$ cat src/rtl/ser_pkg.sv
// Shared serializer definitions: FSM state encoding, default word width and the
// bit-counter width helper used by the serializer and the downstream shift stage.
package ser_pkg;

  localparam int unsigned SER_WIDTH_DEF = 8;

  typedef enum logic {
    ST_IDLE  = 1'b0,
    ST_SHIFT = 1'b1
  } ser_state_t;

  // Wide enough for any frame index up to WIDTH (data bits plus an optional parity bit)
  function automatic int unsigned ser_cnt_width(input int unsigned width);
    return $clog2(width + 2);
  endfunction

endpackage

$ cat src/rtl/param_bit_counter.sv
// Frame bit counter: synchronous clear-to-zero, count enable, and a terminal-count
// flag raised when the count equals a programmable last index.
module param_bit_counter #(
  parameter int unsigned CW = 4
) (
  input  logic          clk,
  input  logic          rst,
  input  logic          i_load,
  input  logic          i_en,
  input  logic [CW-1:0] i_term,
  output logic [CW-1:0] o_count,
  output logic          o_tc_c
);

  logic [CW-1:0] r_count;

  // Holds at the terminal value so the count never runs past the frame end
  always_ff @(posedge clk) begin
    if (rst) begin
      r_count <= '0;
    end else if (i_load) begin
      r_count <= '0;
    end else if (i_en && !o_tc_c) begin
      r_count <= r_count + CW'(1);
    end
  end

  assign o_count = r_count;
  assign o_tc_c  = (r_count == i_term);

endmodule

$ cat src/rtl/param_piso_ser.sv
// Parallel-in/serial-out serializer with valid/ready word input and bit_valid/last_bit
// framing. Define PISO_PARITY_EN to append an even-parity bit to every frame.
module param_piso_ser
  import ser_pkg::*;
#(
  parameter int unsigned WIDTH     = SER_WIDTH_DEF,
  parameter bit          MSB_FIRST = 1'b1
) (
  input  logic             clk,
  input  logic             rst,
  input  logic [WIDTH-1:0] din,
  input  logic             din_valid,
  output logic             din_ready,
  output logic             data_out,
  output logic             bit_valid,
  output logic             last_bit
);

  localparam int unsigned CW = ser_cnt_width(WIDTH);
`ifdef PISO_PARITY_EN
  localparam int unsigned FRAME_LEN = WIDTH + 1;
`else
  localparam int unsigned FRAME_LEN = WIDTH;
`endif
  localparam logic [CW-1:0] LAST_IDX = CW'(FRAME_LEN - 1);

  ser_state_t       r_state;
  logic [WIDTH-1:0] r_shadow;
  logic             r_data_out;
  logic             r_bit_valid;
  logic             r_last_bit;

  logic [CW-1:0]    w_count;
  logic [CW-1:0]    w_next_idx;
  logic             w_tc;
  logic             w_accept;
  logic             w_load;
  logic             w_en;

  // Data bit at frame position k in the configured bit order
  function automatic logic pick(input logic [WIDTH-1:0] w, input logic [CW-1:0] k);
    logic [WIDTH-1:0] v;
    if (MSB_FIRST) begin
      v = w << k;
      return v[WIDTH-1];
    end else begin
      v = w >> k;
      return v[0];
    end
  endfunction

  assign din_ready  = (r_state == ST_IDLE) || r_last_bit;
  assign w_accept   = din_valid && din_ready;
  assign w_next_idx = w_count + CW'(1);
  assign w_en       = (r_state == ST_SHIFT);
  assign w_load     = w_accept || ((r_state == ST_SHIFT) && w_tc);

  param_bit_counter #(
    .CW(CW)
  ) u_bit_counter (
    .clk    (clk),
    .rst    (rst),
    .i_load (w_load),
    .i_en   (w_en),
    .i_term (LAST_IDX),
    .o_count(w_count),
    .o_tc_c (w_tc)
  );

  // An accept (idle or on the last bit) always wins, so back-to-back frames have no gap
  always_ff @(posedge clk) begin
    if (rst) begin
      r_state     <= ST_IDLE;
      r_shadow    <= '0;
      r_data_out  <= 1'b0;
      r_bit_valid <= 1'b0;
      r_last_bit  <= 1'b0;
    end else if (w_accept) begin
      r_state     <= ST_SHIFT;
      r_shadow    <= din;
      r_data_out  <= pick(din, '0);
      r_bit_valid <= 1'b1;
      r_last_bit  <= 1'b0;
    end else if (r_state == ST_SHIFT) begin
      if (r_last_bit) begin
        r_state     <= ST_IDLE;
        r_data_out  <= 1'b0;
        r_bit_valid <= 1'b0;
        r_last_bit  <= 1'b0;
      end else begin
`ifdef PISO_PARITY_EN
        if (w_next_idx == CW'(WIDTH)) begin
          r_data_out <= ^r_shadow;
        end else begin
          r_data_out <= pick(r_shadow, w_next_idx);
        end
`else
        r_data_out <= pick(r_shadow, w_next_idx);
`endif
        r_last_bit <= (w_next_idx == LAST_IDX);
      end
    end
  end

  assign data_out  = r_data_out;
  assign bit_valid = r_bit_valid;
  assign last_bit  = r_last_bit;

endmodule

$ cat config.mk
export PLATFORM = ihp-sg13g2
export DESIGN_NAME = param_piso_ser
export DESIGN_NICKNAME = d
export VERILOG_FILES = /design/src/rtl/ser_pkg.sv /design/src/rtl/param_bit_counter.sv /design/src/rtl/param_piso_ser.sv
export SDC_FILE = /design/constraint.sdc
export NUM_CORES = 1
export LEC_CHECK = 0
export BUFFER_PORTS_ARGS = -buffer_cell sg13g2_buf_2
export CELL_PAD_IN_SITES_DETAIL_PLACEMENT = 2
export CELL_PAD_IN_SITES_GLOBAL_PLACEMENT = 2
export CORE_MARGIN = 24
export CORE_UTILIZATION = 37
export DETAILED_ROUTE_END_ITERATION = 10
export PLACE_DENSITY_LB_ADDON = 0.05
export SLEW_MARGIN = 20
export SYNTH_ARGS = -nofsm -noshare
export SYNTH_HDL_FRONTEND = slang
export SYNTH_SLANG_ARGS = --single-unit
$ cat constraint.sdc
create_clock -name clk -period 1.1 [get_ports clk]
set_input_delay 0.11 -clock clk [delete_from_list [all_inputs] [get_ports clk]]
set_output_delay 0.11 -clock clk [all_outputs]
set_load 0.02 [all_outputs]
==> reports/metrics.yaml, run 1 <==
nWellTaps: 0
slew_viol_final: 0
ant_nets: 0
max_freq_ghz: 1.04
antenna_found_initial: 0
path_clk_slew_ns: 0.05
netlist_area_um2: 1540
setup_viol: 0
grt_pass1_wl_um: 4970
postCtsHoldBufs: 0
cp.arrival_ns: 1.03
dpl.cell_count: 119
port_buffers: 14
area_delta_synth_final_pct: 14.6
num_antenna_cells: 0
synth_cell_types: 26
grt_max_degree: 9
intPower_w: 0.000947
hold_path.class: "in2reg"
pre_cts_slack_ns: 0.140
hold_depth: 2
cts_repair_resize_count: 0
finalHoldViolations: 0
hold_slack_ns: 0.0726
r2r_cells: 5
outcome: "complete, no violations"
htreeDepth: 2
critPathCaptureType: "register"
grt_setup_unrepaired: "false"
wl_metal2_um: 1790
fin_crit_ns: 0.959
required_ns: 1.17
hpwl_um: 2360
clk_latency_ns: 0.19
fin_ws_ns: 0.141
cts_buffers: 5
pwr-share-clk: 0.195
clock-sinks: 16
cp-start-kind: "register"
final_cells: 124
slowest_stage: "dfrbpq_1"
die-area_um2: 12700
seq_area_frac_synth: 0.509
tns_ns: 0
dr_wl_metal3_um: 1230
root_buffer: "buf_2"
worst_pin_slew_ns: 0.192
route.detailed.drc: 0
power_frac_seq: 0.721
grt.total_usage: 0.0382
routed-wl-metal4_um: 28
fin_crit_sh: 0.872
cts_max_path_buffers: 2
drv_cap: 0
irDropWorstVdd_mv: 2.51
routed_via_density: 5.34
cts_setup_buffers: 0
ys_ff_latch: 16
placementRows: 16
slowest_delay_ns: 0.24
power.switching_w: 0.000200
core-area_um2: 3890
dr.pass1.iters: 3
crit_path_cell_trace: "nand2b_2 > nand2_2 > buf_1 > nand2_1 > a21oi_1"
netlist_instances: 90
finalInstanceArea_um2: 1770
wl_per_cell_um: 24.6
place_congestion: 0.475
critPathKind: "reg2reg"
synth_area_per_cell_um2: 17.1
initial_core_util: 0.396
ys_warn_count: 1
comb_power_share: 0.084
switching_share: 0.175
die_w_um: 113
routed_wirelength_um: 3050
cp_max_fo: 8
drt_iter0_markers: 32
p_leak_nw: 132
drive_gt1_frac: 0.177
overflow: 0
pin_count: 15
dpl-instance-area_um2: 1720
power_density_nw_per_um2: 650
drv_fanout: 0
die_height_um: 113
maxSlewHeadroom: 0.924
grt_pass1_vias: 767
vias: 662
finClkSkew_ns: 0.00713
cts_tree: "built"
nets: 137
## Yosys cell counts, drive strengths merged
library cell | n | area, µm²
nand2 | 18 | 134
dfrbpq | 16 | 784
a21oi | 11 | 99.8
nor2 | 7 | 50.8
nand2b | 5 | 50.8
buf | 4 | 85.3
inv | 4 | 21.8
nand3 | 4 | 36.3
o21ai | 4 | 36.3
a22oi | 2 | 21.7
mux2 | 2 | 36.3
nor2b | 2 | 18.1
nor3 | 2 | 18.1
xnor2 | 2 | 29.0
a21o | 1 | 12.7
a221oi | 1 | 14.5
and2 | 1 | 9.07
mux4 | 1 | 38.1
nor4 | 1 | 21.8
tiehi | 1 | 7.26
xor2 | 1 | 14.5
## flip-flops by register name, indices dropped and copies added (netlist names)
register and flops:
data_out 1, last_bit 1, bit_valid 1, r_state 1, u_bit_counter.o_count 4, r_shadow 8
## kinds of logic after synthesis
group | after synthesis | synth area share
AOI/OAI and AO/OA | 19 | 0.120
xor gates and xnor gates | 3 | 0.0283
buffers and inverters | 8 | 0.0695
DFF | 16 | 0.509
muxes | 3 | 0.0483
other | 1 | 0.00471
and+or+nand+nor | 40 | 0.220
## final cells by class
cell class                      count  area (µm²)
Sequential cell                    16         784
Multi-Input combinational cell     65         642
Clock buffer                        5        45.4
Inverter                            4        21.8
Timing Repair Buffer               18         156
Fill cell                         275        2120
Tie cell                           16         116
## power by group through the flow
stage / Sequential [W] / Clock [W] / Combinational [W]
floorplan: 0.000838 / 0 / 0.0000670
global placement: 0.000839 / 0 / 0.0000950
detailed placement: 0.000839 / 0 / 0.0000974
CTS: 0.000827 / 0.000232 / 0.0000982
global route: 0.000828 / 0.000263 / 0.000110
finish: 0.000827 / 0.000223 / 0.0000968
## critical path: cells and delay by family, from the launching register on
kind | cells | cell delay [ns]
and+or+nand+nor | 3 | 0.33
DFF | 1 | 0.24
buffers and inverters | 1 | 0.17
AOI/OAI and AO/OA | 1 | 0.09
## layout by cell type, fill, tap and decap left out
master     n
nand2_2    1
nand2b_2   1
mux2_1     2
inv_1      4
tiehi     16
nand3_1    4
a221oi_1   1
nand2_1   17
a22oi_1    2
nor2b_1    2
a21o_1     1
nand2b_1   4
nor4_2     1
xor2_1     1
dfrbpq_1  16
buf_2     19
a21oi_1   11
nor3_1     2
buf_1      4
and2_1     1
mux4_1     1
nor2_1     7
o21ai_1    4
xnor2_1    2
## final timing paths
check	start	end	slack, ns
worst max-delay path	last_bit	r_shadow[3]	0.14
worst min-delay path	rst	r_state	0.07
worst max register to register	last_bit	r_shadow[3]	0.14
worst min register to register	r_shadow[5]	r_shadow[5]	0.31
## layer usage
metal   vias to the layer above  GRT usage  part of all wire
Metal1                      368          -                 -
Metal2                      287      0.100              0.59
Metal3                        7     0.0578              0.40
Metal4                        0          0            0.0092
Metal5                        -          0                 0
## stage by stage
| stage | power (W) | utilization |
|---|---|---|
| after floorplan | 0.000905 | - |
| after detailed placement | 0.000937 | 0.442 |
| after global routing | 0.00120 | 0.454 |
| after global placement | 0.000934 | 0.442 |
| final | 0.00115 | 0.454 |
| after CTS | 0.00116 | 0.454 |
Power figures use the tool's default switching activity.
==> run 2: changes to the inputs <==
CORE_MARGIN = 20   (was 24)
clock period = 1 ns   (was 1.1 ns; I/O delays follow)
==> run 2 against run 1 <==
Compared with the run above: global-route usage rose by 0.49 points; largest cell class unchanged; power rose by 9.8%; die area fell by 14%; critical path depth did not move; setup slack got worse by 0.059 ns; final cell count rose by 0.81%; critical endpoint is now data_out.
==> reports/metrics.yaml, run 2 (synthesized netlist as in run 1, its figures left out) <==
port_buffers: 14
path_clk_slew_ns: 0.05
cp-start-kind: "register"
worst_pin_slew_ns: 0.177
routed-wl-metal4_um: 0
fin_util: 0.456
cp.arrival_ns: 0.99
most-common-layout-cells: "buf_2, nand2_1, dfrbpq_1, tiehi, a21oi_1"
fin_crit_ns: 0.918
outcome: "complete, no violations"
grt_pass1_vias: 762
p_leak_nw: 133
setup_viol: 0
cp_max_fo: 7
fin_crit_sh: 0.918
r2r_cells: 5
cts_tree: "built"
irDropWorstVdd_mv: 3.28
drv_fanout: 0
overflow: 0
placementRows: 16
drv_cap: 0
largest_reg_flops: 8
hold_path.class: "in2reg"
pin_count: 15
nets: 138
drt_iter0_markers: 14
power_density_nw_per_um2: 710
vias: 656
final_common_cell: "buf_2"
core-area_um2: 3890
grt_max_degree: 9
cts_repair_resize_count: 0
route.detailed.drc: 0
maxSlewHeadroom: 0.929
drive_gt1_frac: 0.184
grt_pass1_wl_um: 4920
hold_depth: 2
wl_per_cell_um: 24.0
die_height_um: 105
place_congestion: 0.473
max_freq_ghz: 1.09
ant_nets: 0
dr_wl_metal3_um: 1200
critPathCaptureType: "register"
required_ns: 1.07
slew_viol_final: 0
dr.pass1.iters: 3
top_register: "r_shadow"
routed_wirelength_um: 3000
tns_ns: 0
grt_setup_unrepaired: "false"
clock-sinks: 16
nWellTaps: 0
die_w_um: 105
root_buffer: "buf_2"
die-area_um2: 10900
grt.total_usage: 0.0431
antenna_found_initial: 0
finalHoldViolations: 0
initial_core_util: 0.396
critPathKind: "reg2reg"
cts_buffers: 5
wl_metal2_um: 1800
postCtsHoldBufs: 0
clk_latency_ns: 0.19
num_antenna_cells: 0
routed_via_density: 5.25
cts_max_path_buffers: 2
htreeDepth: 2
hpwl_um: 2310
area_delta_synth_final_pct: 15.2
cts_setup_buffers: 0
finClkSkew_ns: 0.00401
## run 2: worst max-delay path, stage by stage (launching register included)
cell and delay, ns:
dfrbpq_1 0.28, nand3_1 0.12, o21ai_1 0.06, a22oi_1 0.10, nor4_2 0.13, a21o_1 0.12
## run 2: metrics by stage
stage	area [µm²]	hold WS [ns]	worst slack [ns]	power, W	cells
3_3_place_gp	1730	0.269	0.139	0.00103	120
2_1_floorplan	1650	0.206	0.100	0.000996	105
4_1_cts	1770	0.0692	0.0836	0.00127	125
3_5_place_dp	1730	0.271	0.108	0.00103	120
5_1_grt	1770	0.0634	0.0115	0.00131	125
6_report	1770	0.0726	0.0818	0.00126	125
## run 2: report_power, final
part           internal, W  total [W]  switching (W)
Sequential        0.000897   0.000911      0.0000136
Combinational    0.0000463   0.000107      0.0000607
Clock            0.0000989   0.000242       0.000143
Total              0.00104    0.00126       0.000218
## run 2: area by class of cell
cell class / instances / area, µm²
fillers: 276 / 2120
flip-flops and latches: 16 / 784
multi-input cells: 65 / 642
repair buffers: 19 / 165
tie cells: 16 / 116
clock buffers: 5 / 45.4
inverters: 4 / 21.8
## run 2: worst paths after layout
kind,start,to,slack (ns)
worst max-delay path,u_bit_counter.o_count[2],data_out,0.08
worst max register to register,u_bit_counter.o_count[2],data_out,0.08
worst min-delay path,rst,r_state,0.07
worst min register to register,r_shadow[4],r_shadow[4],0.31
## run 2: layer usage
| layer | global-route usage | part of all wire | vias to the layer above |
|---|---|---|---|
| Metal5 | 0 | 0 | - |
| Metal3 | 0.0613 | 0.40 | 0 |
| Metal1 | - | - | 369 |
| Metal2 | 0.119 | 0.60 | 287 |
| Metal4 | 0 | 0 | 0 |
==> run 3: changes to the inputs <==
SYNTH_HIERARCHICAL = 1   (was default)
==> run 3 against run 2 <==
Compared with the run above: critical path depth grew 2; largest cell class is now multi-input gates; count of clock-buffer cells in the layout grew 1; clock power grew 6%; sequential share of layout area shrank 7.4 points; combinational power grew 35%; clock skew grew 0.0013 ns; the flow now finishes with violations (setup timing).
==> reports/metrics.yaml, run 3 <==
grt_pass1_vias: 917
hpwl_um: 2910
grt.total_usage: 0.0498
hold_slack_ns: 0.0848
largest_reg_flops: 8
yosys-top-cells-count: "nand2_1, dfrbpq_1, a21oi_2"
nWellTaps: 0
final_common_cell: "buf_2"
ant_nets: 0
num_antenna_cells: 0
ys_ff_latch: 16
cts_max_path_buffers: 2
ys_warn_count: 4
antenna_found_initial: 0
outcome: "finished, violations left"
core-area_um2: 4320
grt_setup_unrepaired: "true"
setup_viol: 2
cp.arrival_ns: 1.10
nets: 172
slew_viol_final: 0
wl_metal2_um: 2110
rrSetupSlack_ns: -0.02
cts_buffers: 5
most-common-layout-cells: "buf_2, tiehi, nand2_1"
critPathCapture: "u_bit_counter/o_count[2]"
synth.top_cell.area_share: 0.463
cp-start-kind: "register"
synth_area_leaders: "dfrbpq_1, nand2_1, a21oi_2"
critPathKind: "reg2reg"
port_buffers: 14
drv_fanout: 0
timing.rr.end: "u_bit_counter/o_count[2]"
yosysMostFrequentCell: "nand2_1"
hold_path.class: "in2reg"
die-area_um2: 11600
drive_gt1_frac: 0.275
max_freq_ghz: 0.977
grt_max_degree: 9
power_density_nw_per_um2: 610
required_ns: 1.07
root_buffer: "buf_2"
maxSlewHeadroom: 0.927
htreeDepth: 2
initial_core_util: 0.392
die_w_um: 108
routed_via_density: 5.28
cts_tree: "built"
fin_crit_sh: 1.02
yosys_most_used_dff: "dfrbpq_1"
vias: 844
violations: "setup timing"
final_cells: 160
irDropWorstVdd_mv: 4.06
fin_ws_ns: -0.0232
synth_area_per_cell_um2: 15.8
grt_pass1_wl_um: 6030
clk_latency_ns: 0.19
placementRows: 17
drt_iter0_markers: 34
path_clk_slew_ns: 0.05
fin_crit_ns: 1.02
p_leak_nw: 140
pre_cts_slack_ns: -0.0410
dr.pass1.iters: 4
r2r_cells: 7
netlist_area_um2: 1690
finalHoldViolations: 0
seq_area_frac_synth: 0.463
die_height_um: 108
routed_wirelength_um: 3750
drv_cap: 0
pin_count: 15
finClkSkew_ns: 0.00526
place_congestion: 0.474
top_register: "r_shadow"
critPathCaptureType: "register"
route.detailed.drc: 0
cp_max_fo: 4
worst_pin_slew_ns: 0.184
netlist_instances: 107
routed-wl-metal4_um: 18
dpl.cell_count: 150
dr_wl_metal3_um: 1620
fin_total_pwr_w: 0.00131
wl_per_cell_um: 23.4
crit_start: "u_bit_counter/o_count[1]"
overflow: 0
r2r_start: "u_bit_counter/o_count[1]"
area_delta_synth_final_pct: 26.9
synth_cell_types: 27
clock-sinks: 16
yosysTopAreaCell: "dfrbpq_1"
run 3: cell count changes in the layout (fill, tap and decap cells not counted), moves of 4 or more:
cell | previous run | this run
a21oi_1 | 11 | 4
a21oi_2 | 0 | 9
buf_1 | 4 | 11
dfrbpq_1 | 16 | 12
dfrbpq_2 | 0 | 4
mux2_1 | 2 | 6
nand4_1 | 0 | 4
tiehi | 16 | 21
run 3: worst max-delay path: stages, from the launching register on:
cell	delay (ns)
dfrbpq_2	0.20
xnor2_1	0.10
nand3_1	0.13
nor2_2	0.08
a21o_1	0.13
nor2_2	0.07
and2_1	0.09
mux2_1	0.11
run 3: cells by family after synthesis:
kind of cell | Yosys count | synth area share
flops | 16 | 0.463
buf+inv | 9 | 0.0343
simple gates | 46 | 0.227
mux | 6 | 0.0642
xor+xnor | 4 | 0.0343
other cells | 3 | 0.0128
compound gates | 23 | 0.165
run 3: per-layer routing:
metal | up-vias | share of wire | global-route usage
Metal5 | - | 0 | 0
Metal4 | 0 | 0.0048 | 0
Metal3 | 4 | 0.43 | 0.0729
Metal2 | 380 | 0.56 | 0.134
Metal1 | 460 | - | -
run 3: what timing repair did:
action,4_1_cts,5_1_grt
endpoints found under the setup margin,4,7
setup buffers,2,2
hold endpoints to repair,0,0
gates resized for setup,2,4
pin swaps,3,3
hold buffers,0,0
run 3: area by class of cell:
class                      count  area (µm²)
clock buffer                   6        52.6
fill                         289        2170
inverter                       8        49.0
multi-input combinational     79         847
sequential                    16         791
tie                           22         160
timing repair buffer          29         250
run 3: worst min path at each step:
stage	slack, ns	depth (start not counted)	from	end
3_5_place_dp	0.28	3	din[5]	r_shadow[5]
5_1_grt	0.07	3	din[5]	r_shadow[5]
6_report	0.08	3	din[5]	r_shadow[5]
2_1_floorplan	0.16	1	rst	bit_valid
3_3_place_gp	0.27	3	din[2]	r_shadow[2]
4_1_cts	0.08	3	din[5]	r_shadow[5]
run 3: where the power goes:
part / switching (W) / internal [W]
clock: 0.000147 / 0.000110
combinational: 0.0000866 / 0.0000572
sequential: 0.0000133 / 0.000898
total: 0.000246 / 0.00107
run 3: metrics by stage:
stage | util | cell area [µm²] | TNS, ns
floorplan | - | 1840 | 0
global placement | 0.473 | 2040 | 0
detailed placement | 0.473 | 2040 | -0.107
CTS | 0.490 | 2120 | -0.0498
global route | 0.498 | 2150 | -0.504
finish | 0.498 | 2150 | -0.0377
